`config.mk`:
```
export PLATFORM = ihp-sg13g2
export DESIGN_NAME = fifo_wptr_handler
export DESIGN_NICKNAME = d
export VERILOG_FILES = /design/src/rtl/fifo_pkg.sv /design/src/rtl/fifo_wptr_handler.sv
export SDC_FILE = /design/constraint.sdc
export NUM_CORES = 1
export LEC_CHECK = 0
export BUFFER_PORTS_ARGS = -buffer_cell sg13g2_buf_2
export CORE_MARGIN = 24
export CORE_UTILIZATION = 35
export CTS_CLUSTER_DIAMETER = 100
export DETAILED_ROUTE_END_ITERATION = 8
export PLACE_DENSITY = 0.64
export SYNTH_ARGS = -nofsm -noshare
export SYNTH_HDL_FRONTEND = slang
export SYNTH_SLANG_ARGS = --single-unit
```
`constraint.sdc`:
```
create_clock -name clk -period 1.4 [get_ports clk]
set_clock_uncertainty 0.1 [all_clocks]
set_input_delay 0.07 -clock clk [delete_from_list [all_inputs] [get_ports clk]]
set_output_delay 0.07 -clock clk [all_outputs]
set_load 0.02 [all_outputs]
```
`src/rtl/fifo_pkg.sv`:
```
// Shared helpers for the async FIFO pointer handlers (write and read side).
// Gray/binary conversion is done on a fixed wide pointer type; callers
// zero-extend their (WIDTH+1)-bit pointer in and truncate the result back.
// Zero-extension is harmless for both conversions because the upper zero
// bits contribute nothing to the lower bits of either result.
package fifo_pkg;

  localparam int unsigned FIFO_AW   = 3;
  localparam int unsigned DEPTH     = 2 ** FIFO_AW;
  localparam int unsigned PTR_MAX_W = 16;

  typedef logic [PTR_MAX_W-1:0] ptr_t;

  function automatic ptr_t bin2gray(input ptr_t b);
    return b ^ (b >> 1);
  endfunction

  // Prefix XOR from the MSB downwards.
  function automatic ptr_t gray2bin(input ptr_t g);
    ptr_t b;
    b[PTR_MAX_W-1] = g[PTR_MAX_W-1];
    for (int unsigned i = 1; i < PTR_MAX_W; i++) begin
      b[PTR_MAX_W-1-i] = b[PTR_MAX_W-i] ^ g[PTR_MAX_W-1-i];
    end
    return b;
  endfunction

endpackage

```
`src/rtl/fifo_wptr_handler.sv`:
```
// Write-side pointer and flag logic of the async FIFO (write clock domain).
// Ports:
//   clk, rst        write clock, async active-high reset
//   w_en            producer write request
//   g_rptr_sync     Gray read pointer already synchronized into clk domain
//   ovf_clr         clears the sticky overflow flag
//   wr_fire         write accepted this cycle (RAM write enable)
//   waddr           RAM write address
//   b_wptr, g_wptr  binary / Gray write pointers (g_wptr feeds read-side sync)
//   full            registered full flag
//   almost_full     registered, wr_level >= AF_THRESH
//   wr_level        conservative occupancy seen from the write domain
//   overflow        sticky: write attempted while full
// WIDTH+1 must not exceed fifo_pkg::PTR_MAX_W.
module fifo_wptr_handler
  import fifo_pkg::*;
#(
  parameter int unsigned WIDTH     = 3,
  parameter int unsigned AF_THRESH = 6
) (
  input  logic             clk,
  input  logic             rst,
  input  logic             w_en,
  input  logic [WIDTH:0]   g_rptr_sync,
  input  logic             ovf_clr,
  output logic             wr_fire,
  output logic [WIDTH-1:0] waddr,
  output logic [WIDTH:0]   b_wptr,
  output logic [WIDTH:0]   g_wptr,
  output logic             full,
  output logic             almost_full,
  output logic [WIDTH:0]   wr_level,
  output logic             overflow
);

  localparam int unsigned    PW   = WIDTH + 1;
  localparam logic [WIDTH:0] AF_T = PW'(AF_THRESH);

  logic [WIDTH:0] b_wptr_q, b_wptr_d;
  logic [WIDTH:0] g_wptr_q, g_wptr_d;
  logic [WIDTH:0] wr_level_q, wr_level_d;
  logic           full_q, full_d;
  logic           almost_full_q, almost_full_d;
  logic           overflow_q, overflow_d;
  logic [WIDTH:0] rbin;

  always_comb begin
    wr_fire       = w_en & ~full_q;
    b_wptr_d      = b_wptr_q + {{WIDTH{1'b0}}, wr_fire};
    // Gray pointer comes from the next binary value, not from b_wptr_q,
    // so the registered Gray output changes exactly one bit per step.
    g_wptr_d      = PW'(bin2gray(ptr_t'(b_wptr_d)));
    rbin          = PW'(gray2bin(ptr_t'(g_rptr_sync)));
    wr_level_d    = b_wptr_d - rbin;
    // Full: write pointer is one lap ahead, i.e. the two MSBs of the Gray
    // read pointer inverted and the rest equal.
    full_d        = (g_wptr_d == {~g_rptr_sync[WIDTH:WIDTH-1], g_rptr_sync[WIDTH-2:0]});
    almost_full_d = (wr_level_d >= AF_T);
    // Set dominates clear.
    overflow_d    = (w_en & full_q) | (overflow_q & ~ovf_clr);
  end

  always_ff @(posedge clk or posedge rst) begin
    if (rst) begin
      b_wptr_q      <= '0;
      g_wptr_q      <= '0;
      wr_level_q    <= '0;
      full_q        <= 1'b0;
      almost_full_q <= 1'b0;
      overflow_q    <= 1'b0;
    end else begin
      b_wptr_q      <= b_wptr_d;
      g_wptr_q      <= g_wptr_d;
      wr_level_q    <= wr_level_d;
      full_q        <= full_d;
      almost_full_q <= almost_full_d;
      overflow_q    <= overflow_d;
    end
  end

  assign waddr       = b_wptr_q[WIDTH-1:0];
  assign b_wptr      = b_wptr_q;
  assign g_wptr      = g_wptr_q;
  assign full        = full_q;
  assign almost_full = almost_full_q;
  assign wr_level    = wr_level_q;
  assign overflow    = overflow_q;

endmodule
```
Word-level counts from Yosys, hierarchy flattened
Index checks and enable logic that the tools add are counted.
{ "classes": {"add_sub_neg": 2, "n_mul": 0, "div": 0, "n_lt_le_gt_ge": 1, "eq_ne": 1, "shifts": 0, "muxes": 0, "n_bitwise": 11, "reduce_logical": 0} }
{ "op_table": {"columns": ["operator", "count"], "rows": [
  ["adder 4 x 1 -> 4 bit", 1],
  ["== test 4 bit", 1],
  [">= comparator 4 x 3 -> 1 bit (second input constant)", 1],
  ["subtractor 4 bit", 1],
  ["XOR 4 x 3 -> 4 bit", 1],
  ["AND 1 bit", 3],
  ["XOR 1 bit", 3],
  ["inverter 1 bit", 2],
  ["inverter 2 bit", 1],
  ["bitwise OR 1 bit", 1]
]} }
{ "totals": {"reg_bits": 15, "latchBits": 0, "ramBits": 0, "rom_bits": 0, "mem_count": 0} }

Logic depth before layout (Yosys ltp)
Gate-level depths: netlist of the first run.
{ "depth": {"depth_word": 5, "ltp_mapped": 9} }

Least setup slack after synthesis of the first run
Ideal clock, no wire load.
{ "synth_path": {"kind": "register -> register", "from": "register full_q (netlist: full)", "to": "register almost_full_q (netlist: almost_full)", "setup_ns": 0.135, "arrival_time_ns": 1.249, "slack_ns": -0.083, "path_stages_with_launch": 9, "path_cell_list": "dfrbpq_1 nand2b_2 inv_4 xnor2_1 o21ai_1 xnor2_1 o21ai_1 a21oi_1 nor4_2"} }
{ "synth_between": {"elab_chain_len": 5} }
{ "synth_rtl": {"columns": ["element", "line", "source"], "rows": [
  ["from (decl)", "fifo_wptr_handler.sv:42", "logic full_q, full_d;"],
  ["from (signal assigned)", "fifo_wptr_handler.sv:75", "full_q <= full_d;"],
  ["inverter 1 bit", "fifo_wptr_handler.sv:48", "wr_fire = w_en & ~full_q;"],
  ["AND 1 bit", "fifo_wptr_handler.sv:48", null],
  ["named net wr_fire", "fifo_wptr_handler.sv:26", "output logic wr_fire,"],
  ["adder 4 x 1 -> 4 bit", "fifo_wptr_handler.sv:49", "b_wptr_d = b_wptr_q + {{WIDTH{1'b0}}, wr_fire};"],
  ["subtractor 4 bit", "fifo_wptr_handler.sv:54", "wr_level_d = b_wptr_d - rbin;"],
  [">= comparator 4 x 3 -> 1 bit", "fifo_wptr_handler.sv:58", "almost_full_d = (wr_level_d >= AF_T);"],
  ["named net almost_full_d", "fifo_wptr_handler.sv:43", "logic almost_full_q, almost_full_d;"],
  ["to (signal assigned)", "fifo_wptr_handler.sv:76", "almost_full_q <= almost_full_d;"],
  ["to (decl)", "fifo_wptr_handler.sv:43", null]
]} }
The timed path passes the listed nets, and every way through them passes these cells.

Final worst setup path of the first run
{ "layout_path": {"from": "register full_q (netlist: full)", "to": "register almost_full_q (netlist: almost_full)"} }
{ "layout_between": {"elab_chain_len": 5} }
{ "layout_rtl": {"columns": ["element", "line"], "rows": [
  ["inverter 1 bit", "fifo_wptr_handler.sv:48"],
  ["AND 1 bit", "fifo_wptr_handler.sv:48"],
  ["adder 4 x 1 -> 4 bit", "fifo_wptr_handler.sv:49"],
  ["subtractor 4 bit", "fifo_wptr_handler.sv:54"],
  [">= comparator 4 x 3 -> 1 bit", "fifo_wptr_handler.sv:58"],
  ["named net almost_full_d", "fifo_wptr_handler.sv:43"]
]} }
The timed path passes the listed nets, and every way through them passes these cells.

==> impl_metrics.json, run 1 <==
{
  "status": "complete, but fails checks",
  "violations": "negative setup slack",
  "rsz0062_at_grt": "yes",
  "syn_area_per_cell_um2": 14.9,
  "antenna_found_initial": 0,
  "antenna_left": 0,
  "rr_worst_depth": 9,
  "diodes": 0,
  "synth_cells": 129,
  "synth_nets": 137,
  "num_io_pins": 27,
  "vias_per_cell": 5.58,
  "slew_headroom_pct": 91.0,
  "drc_errors": 0,
  "cts_sinks": 14,
  "fill_cells": 305,
  "vias": 1128,
  "port_buffers": 26,
  "first_global_vias": 1061,
  "regToRegSetupSlack_ns": -0.02,
  "holdPathStages": 3,
  "path_clk_slew_ns": 0.05,
  "hp-start": "w_en",
  "drt-initial-drc-count": 89,
  "slowest_delay_ns": 0.19,
  "routed_wl_um": 4220,
  "path_cells": "nand2b_2, inv_4, xnor2_1, o21ai_1, xnor2_1, buf_2, o21ai_1, a21oi_1, nor4_2",
  "clockBufferDepth": 2,
  "final_layout_size_suffix_gt1_share_pct": 24.8,
  "grt_pass1_wl_um": 6640,
  "worstReg2RegStart": "full",
  "htree_levels": 1,
  "min_path_type": "in -> reg",
  "criticalPathCategory": "reg -> reg",
  "crit_fanout": 7,
  "cp_data_arrival_time_ns": 1.36,
  "numCtsBuffers": 3,
  "finalCritPeriodShare_pct": 102,
  "cp-end-kind": "flip-flop",
  "core_area_um2": 5030,
  "die-area_um2": 14900,
  "finalSetupViolCount": 2,
  "track_usage_pct": 3.96,
  "detail_route.wl_per_cell_um": 20.9,
  "min_period_ns": 1.42,
  "initial_core_util_pct": 38.1,
  "tap-cell-count": 0,
  "slew_viol_final": 0,
  "postLayoutCellArea_um2": 2540,
  "p_per_area_nw_per_um2": 1040,
  "num_rows": 18,
  "finalHoldViolCount": 0,
  "metal3_usage_pct": 5.51,
  "hold-worst-slack_ns": 0.00420,
  "dr.pass1.iters": 4,
  "tritoncts": "built",
  "ys_top_cells_by_count": "19 x xnor2_1, 14 x dfrbpq_1, 13 x inv_1, 12 x o21ai_1, 10 x nand3_1",
  "crit_start": "full",
  "die_h_um": 122,
  "drv_fanout": 0,
  "ys_seq_area_share_pct": 35.8,
  "area_growth_pct": 32.7,
  "grt_util_metal4_pct": 0,
  "ys_seq_elements": 14,
  "hold_end": "overflow",
  "final_nets": 211,
  "tightestPinTransition_ns": 0.226,
  "synth_cell_type_count": 30,
  "power.leakage_nw": 168,
  "vdd.ir_drop.worst_uv": 9940,
  "metal2_usage_pct": 11.0,
  "synthesis.area_um2": 1920,
  "drv_cap": 0,
  "final.setup.worst_slack_ns": -0.0226,
  "die_w_um": 122,
  "synth_top_area_share_pct": 35.8,
  "grt_overflow": 0,
  "start_kind": "flip-flop",
  "grt_max_degree": 9,
  "synthTopCellsByArea": "dfrbpq_1 36%, xnor2_1 14%, o21ai_1 5.7%, nand3_1 4.7%, inv_1 3.7%",
  "yosys.cell_count.top_type": "xnor2_1",
  "place_hpwl_um": 3240,
  "critical-path-slowest-cell": "dfrbpq_2",
  "cts.root.buffer_cell": "buf_4",
  "synth_top_area_cell": "dfrbpq_1",
  "synth_warnings": 1,
  "grt.busiest_layer": "Metal2",
  "worstSkewPairLatency_ns": 0.17,
  "reg2reg_to": "almost_full",
  "synth-main-ff-cell": "dfrbpq_1",
  "post_dp_cell_area_um2": 2260,
  "clock.fmax_mhz": 703,
  "gp_congestion": 0.479,
  "cp.required_ns": 1.34
}
==> kinds of logic after synthesis <==
group	share of synthesized area, %
AOI/OAI and AO/OA	11.5
and+or+nand+nor	23.8
buffers and inverters	10.1
muxes	2.84
xor gates and xnor gates	15.9
DFF	35.8
==> report_power, final <==
group / switching (mW) / total (mW) / internal, mW
Combinational: 0.834 / 1.56 / 0.725
Clock: 0.0771 / 0.164 / 0.0870
Sequential: 0.0826 / 0.931 / 0.848
==> state kept, by name, summed over array words and instances, names as in the netlist <==
signal       cells
wr_level         4
overflow         1
b_wptr           4
full             1
g_wptr           3
almost_full      1
==> metal layers <==
metal	vias up	wire (µm)	part of all wire, %
Metal5	-	6	0.14
Metal2	497	2370	56
Metal4	3	84	2.0
Metal1	597	-	-
Metal3	31	1750	42
==> how the worst max path moves through the flow <==
stage / endpoint / slack (ns)
6_report: almost_full / -0.02
5_1_grt: almost_full / -0.13
4_1_cts: almost_full / 0.002
3_5_place_dp: almost_full / -0.06
3_3_place_gp: almost_full / -0.03
2_1_floorplan: almost_full / -0.03
==> area by class of cell <==
cell class	instances	area [µm²]	share of cell area, %
inverter	14	83.5	3.28
clock buffer	4	50.8	2.00
multi-input combinational	92	1070	41.9
timing repair buffer	78	651	25.6
sequential	14	691	27.2
==> critical path, delay by kind of cell, from the launching register on <==
family          cells  cell delay (ns)
compound gates      3             0.35
simple gates        2             0.27
xor+xnor            2             0.20
flops               1             0.19
buf+inv             2             0.18
==> stage by stage <==
| stage | total power, mW | setup WS (ns) | TNS (ns) | utilization, % | cells |
|---|---|---|---|---|---|
| after CTS | 2.55 | 0.00177 | 0 | 48.6 | 195 |
| after detailed placement | 2.28 | -0.0578 | -0.100 | 45.0 | 176 |
| after floorplan | 1.84 | -0.0271 | -0.0271 | - | 129 |
| final | 2.65 | -0.0226 | -0.0343 | 50.5 | 202 |
| after global routing | 2.85 | -0.131 | -0.334 | 50.5 | 202 |
| after global placement | 2.25 | -0.0265 | -0.0484 | 45.0 | 176 |
==> cell usage in the layout (no fill, tap or decap), drive strengths merged <==
cell type and n:
xnor2 19, nand2b 3, dlygate4sd3 1, inv 14, or2 1, nand4 5, nand2 4, nor4 4
a21oi 5, dfrbpq 14, nor2b 2, or3 2, nand3 10, a22oi 5, and3 1, mux2 3
a21o 1, o21ai 12, buf 81, nand3b 3, nor3 4, and2 2, xor2 2, nor2 4
==> timing repair <==
item                                    in CTS  in global routing
setup buffers                               14                  7
hold buffers                                 1                  0
endpoints found under the setup margin       2                  4
endpoints found under the hold margin        1                  0
gates resized for setup                      4                  9
pin swaps                                    8                 11
Power figures use the tool's default switching activity.
==> run 2, diff against run 1 <==
Settings changed: CORE_ASPECT_RATIO from default to 1.4, RECOVER_POWER from default to 25.
==> run 2 against run 1 <==
Compared with the run above:
- the flow still finishes with violations (negative setup slack)
- sequential share of layout area increased by 0.81 points
- first-iteration DRC count increased by 15%
- core utilization decreased by 3.1 points
- routed wire length decreased by 1.2%
- count of clock-buffer cells in the layout unchanged
- die area increased by 0.67%
- register-to-register slack about the same
- non-clock buffer count decreased by 9
- global-route usage decreased by 0.11 points
- via count decreased by 4.1%
- critical path depth unchanged
- maximum frequency decreased by 0.84%
==> impl_metrics.json, run 2 (same netlist as run 1, synthesis figures left out) <==
{
  "drv_cap": 0,
  "status": "complete, but fails checks",
  "num_rows": 22,
  "reg2reg_to": "almost_full",
  "drt-initial-drc-count": 102,
  "power.leakage_nw": 183,
  "first_global_vias": 1069,
  "crit_start": "b_wptr[0]",
  "holdPathStages": 3,
  "gp_congestion": 0.512,
  "metal3_length_um": 1530,
  "clockBufferDepth": 2,
  "tritoncts": "built",
  "regArea_um2": 689,
  "min_period_ns": 1.43,
  "start_kind": "flip-flop",
  "worstReg2RegStart": "b_wptr[0]",
  "dr.pass1.iters": 4,
  "place_hpwl_um": 3410,
  "hp-start": "w_en",
  "htree_levels": 1,
  "min_path_type": "in -> reg",
  "die-area_um2": 15000,
  "die_w_um": 111,
  "multi_input_area_um2": 1040,
  "routed_wl_um": 4170,
  "vias": 1082,
  "vdd.ir_drop.worst_uv": 6000,
  "regToRegSetupSlack_ns": -0.03,
  "cts_sinks": 14,
  "initial_core_util_pct": 36.9,
  "crit_fanout": 7,
  "rsz0062_at_grt": "yes",
  "final.setup.worst_slack_ns": -0.0347,
  "path_clk_slew_ns": 0.05,
  "clock.fmax_mhz": 697,
  "tap-cell-count": 0,
  "final_layout_size_suffix_gt1_share_pct": 21.2,
  "grt_max_degree": 9,
  "hold_end": "overflow",
  "tns_ns": -0.0348,
  "most-common-layout-cells": "41 x buf_1, 25 x buf_2, 19 x xnor2_1, 12 x o21ai_1, 12 x dfrbpq_1",
  "core_area_um2": 5190,
  "drv_fanout": 0,
  "cp-end-kind": "flip-flop",
  "final_nets": 202,
  "tightestPinTransition_ns": 0.314,
  "finalSetupViolCount": 2,
  "finalCritPeriodShare_pct": 102,
  "finalHoldViolCount": 0,
  "num_io_pins": 27,
  "wl_metal4_um": 90,
  "antenna_found_initial": 0,
  "antenna_left": 0,
  "cp.required_ns": 1.36,
  "slew_viol_final": 0,
  "drc_errors": 0,
  "cts.root.buffer_cell": "buf_4",
  "numCtsBuffers": 3,
  "die_h_um": 136,
  "area_growth_pct": 28.5,
  "worstSkewPairLatency_ns": 0.17,
  "diodes": 0,
  "violations": "negative setup slack",
  "criticalPathCategory": "reg -> reg",
  "metal2Wirelength_um": 2550,
  "grt_pass1_wl_um": 6470,
  "detail_route.wl_per_cell_um": 21.6,
  "slew_headroom_pct": 87.5,
  "fill_cells": 322,
  "final_common_cell": "buf_1",
  "hold-worst-slack_ns": 0.0127,
  "grt_overflow": 0,
  "cp_data_arrival_time_ns": 1.39,
  "vias_per_cell": 5.61,
  "track_usage_pct": 3.86,
  "total_power_mw": 2.62,
  "port_buffers": 26,
  "rr_worst_depth": 9,
  "p_per_area_nw_per_um2": 1060
}
## run 2: worst max-delay path by stage
stage | end | slack (ns)
floorplan | almost_full | -0.03
global route | almost_full | -0.17
global placement | almost_full | 0.007
detailed placement | almost_full | -0.02
finish | almost_full | -0.03
CTS | almost_full | -0.01
## run 2: metrics by stage
stage               worst slack, ns  util [%]  std cells  instance area, µm²
floorplan                   -0.0271         -        129                1930
global placement            0.00740      44.2        177                2300
detailed placement          -0.0224      44.2        177                2300
CTS                         -0.0111      46.0        185                2390
global route                 -0.172      47.4        193                2460
finish                      -0.0347      47.4        193                2460
## run 2: metal layers
layer   vias up  part of all wire [%]  global-route usage (%)
Metal5        -                     0                       0
Metal4        0                   2.2                       0
Metal3       27                    37                    5.10
Metal2      474                    61                    11.2
Metal1      581                     -                       -
## run 2: critical path: stages (launching register included)
cell and delay [ns]:
dfrbpq_2 0.23, nand3b_1 0.15, buf_1 0.10, nor3_1 0.11, xnor2_1 0.14, inv_2 0.08, nor3_1 0.12, nand2b_1 0.11
and3_1 0.14, nor4_2 0.05
## run 2: layout make-up
| class | count | share of cell area (%) |
|---|---|---|
| multi-input cells | 92 | 42.3 |
| flip-flops and latches | 14 | 28.0 |
| repair buffers | 69 | 24.2 |
| inverters | 14 | 3.46 |
| clock buffers | 4 | 2.06 |
## run 2: what timing repair did
action                                 in CTS  in global routing
setup endpoints to repair                   3                  4
setup buffers                               3                  8
endpoints found under the hold margin       1                  0
gates resized for setup                     3                  4
hold buffers                                1                  0
cloned                                      0                  0
pin swaps                                   4                 10
## run 2: power breakdown
part | internal, mW | total [mW] | switching (mW)
Sequential | 0.846 | 0.924 | 0.0781
Clock | 0.0869 | 0.159 | 0.0723
Combinational | 0.716 | 1.54 | 0.820
==> run 3, diff against run 2 <==
Settings changed: CORE_ASPECT_RATIO 1.4 to default, CORE_UTILIZATION 35 to 49, GPL_TIMING_DRIVEN from default to 1, PLACE_DENSITY 0.64 to 0.83.
==> run 3 against run 2 <==
Compared with the run above:
- the run still ends with negative setup slack unresolved
- global-route usage increased by 1.0 points
- sequential cell count unchanged
- non-clock buffer count decreased by 13
- maximum frequency decreased by 1.9%
- via count about the same
- cell count decreased by 6.7%
- sequential power about the same
- cell area decreased by 4.6%
- sequential share of layout area increased by 1.4 points
- die area decreased by 18%
- core utilization increased by 19 points
- critical path depth increased by 1
- highest routed layer unchanged
==> impl_metrics.json, run 3 (same netlist as run 1, synthesis figures left out) <==
{
  "status": "complete, but fails checks",
  "violations": "negative setup slack",
  "hold_end": "overflow",
  "place_hpwl_um": 3370,
  "final_layout_size_suffix_gt1_share_pct": 24.4,
  "drt-initial-drc-count": 120,
  "slew_viol_final": 0,
  "core_area_um2": 3540,
  "path_clk_slew_ns": 0.07,
  "num_rows": 15,
  "finalHoldViolCount": 0,
  "vdd.ir_drop.worst_uv": 9300,
  "tritoncts": "built",
  "drv_fanout": 0,
  "finalSetupViolCount": 2,
  "dr.pass1.iters": 4,
  "routed_wl_um": 4200,
  "metal2Wirelength_um": 2230,
  "power.leakage_nw": 86.7,
  "track_usage_pct": 4.89,
  "num_io_pins": 27,
  "antenna_found_initial": 0,
  "hp-start": "ovf_clr",
  "gp_congestion": 0.540,
  "area_growth_pct": 22.5,
  "holdBufCountCts": 0,
  "tap-cell-count": 0,
  "clkPwrFrac_pct": 4.9,
  "min_period_ns": 1.46,
  "final_common_cell": "buf_2",
  "most-common-layout-cells": "31 x buf_2, 26 x buf_1, 19 x xnor2_1, 12 x o21ai_1, 12 x inv_1",
  "drc_errors": 0,
  "grt_max_degree": 9,
  "drv_cap": 0,
  "tightestPinTransition_ns": 0.222,
  "dpl_worst_slack_ns": -0.0652,
  "antenna_left": 0,
  "crit_fanout": 8,
  "initial_core_util_pct": 54.2,
  "clockBufferDepth": 2,
  "htree_levels": 1,
  "slew_headroom_pct": 91.1,
  "vias_per_cell": 6.02,
  "post-route-util_pct": 66.4,
  "diodes": 0,
  "detail_route.wl_per_cell_um": 23.4,
  "criticalPathCategory": "reg -> reg",
  "reg2reg_to": "wr_level[3]",
  "postLayoutCellArea_um2": 2350,
  "first_global_vias": 1058,
  "post_dp_cell_area_um2": 2250,
  "metal3_length_um": 1760,
  "holdPathStages": 4,
  "grt_overflow": 0,
  "swShare_pct": 38.2,
  "die_h_um": 111,
  "p_per_area_nw_per_um2": 1090,
  "final.setup.worst_slack_ns": -0.0632,
  "die_w_um": 111,
  "grt_pass1_wl_um": 6710,
  "min_path_type": "in -> reg",
  "worstReg2RegStart": "full",
  "finalCritPeriodShare_pct": 105,
  "cts.root.buffer_cell": "buf_2",
  "worstSkewPairLatency_ns": 0.17,
  "clock.fmax_mhz": 683,
  "rr_worst_depth": 10,
  "seq_power_share_pct": 36.3,
  "internal-power_mw": 1.58,
  "total_power_mw": 2.55,
  "cp.required_ns": 1.36,
  "top_layer": "Metal4",
  "port_buffers": 26,
  "vias": 1083,
  "wl_metal4_um": 221,
  "cp-end-kind": "flip-flop",
  "rsz0062_at_grt": "yes",
  "cp_data_arrival_time_ns": 1.43,
  "start_kind": "flip-flop",
  "final_nets": 189,
  "regToRegSetupSlack_ns": -0.06,
  "p_switching_mw": 0.973,
  "die-area_um2": 12200,
  "pwr-share-comb_pct": 58.8,
  "numCtsBuffers": 3,
  "cts_sinks": 14
}
[run 3: routing by layer]
metal	global-route usage, %	vias up
Metal1	-	553
Metal2	13.3	488
Metal3	6.98	42
Metal4	0	0
Metal5	0	-
[run 3: cell type report]
cell class	count	area, µm²
fill	194	1190
clock buffer	4	34.5
timing repair buffer	56	497
inverter	14	83.5
sequential	14	691
multi-input combinational	92	1040
[run 3: critical path, cell delays in order (launching register included)]
cell	delay [ns]
dfrbpq_2	0.21
nand2b_2	0.11
inv_4	0.05
nand3_1	0.05
nand4_1	0.14
buf_2	0.13
or3_1	0.19
buf_4	0.10
o21ai_1	0.08
a22oi_1	0.09
xnor2_1	0.10
[run 3: power groups by stage]
stage	logic [mW]	registers (mW)	clock network [mW]
after floorplan	0.797	1.04	0
after global placement	1.32	0.923	0
after detailed placement	1.38	0.937	0
after CTS	1.41	0.925	0.128
after global routing	1.64	0.942	0.143
final	1.50	0.926	0.125
[run 3: what timing repair did]
action,CTS,global route
gates resized for setup,1,4
setup buffers,2,2
pin swaps,3,4
setup endpoints to repair,2,4
[run 3: stage by stage]
stage	hold slack [ns]	TNS [ns]	cells
floorplan	0.0948	-0.0271	129
global placement	0.178	0	172
detailed placement	0.187	-0.0860	172
CTS	0.000952	-0.0788	178
global route	0.00913	-0.366	180
finish	0.00559	-0.115	180
[run 3: worst max path at each step]
| stage | start | end | slack (ns) | cells after the start |
|---|---|---|---|---|
| global placement | g_rptr_sync[1] | wr_level[3] | 0.01 | 8 |
| detailed placement | full | almost_full | -0.07 | 9 |
| global route | full | almost_full | -0.14 | 9 |
| floorplan | full | almost_full | -0.03 | 8 |
| CTS | full | wr_level[3] | -0.04 | 10 |
| finish | full | wr_level[3] | -0.06 | 10 |
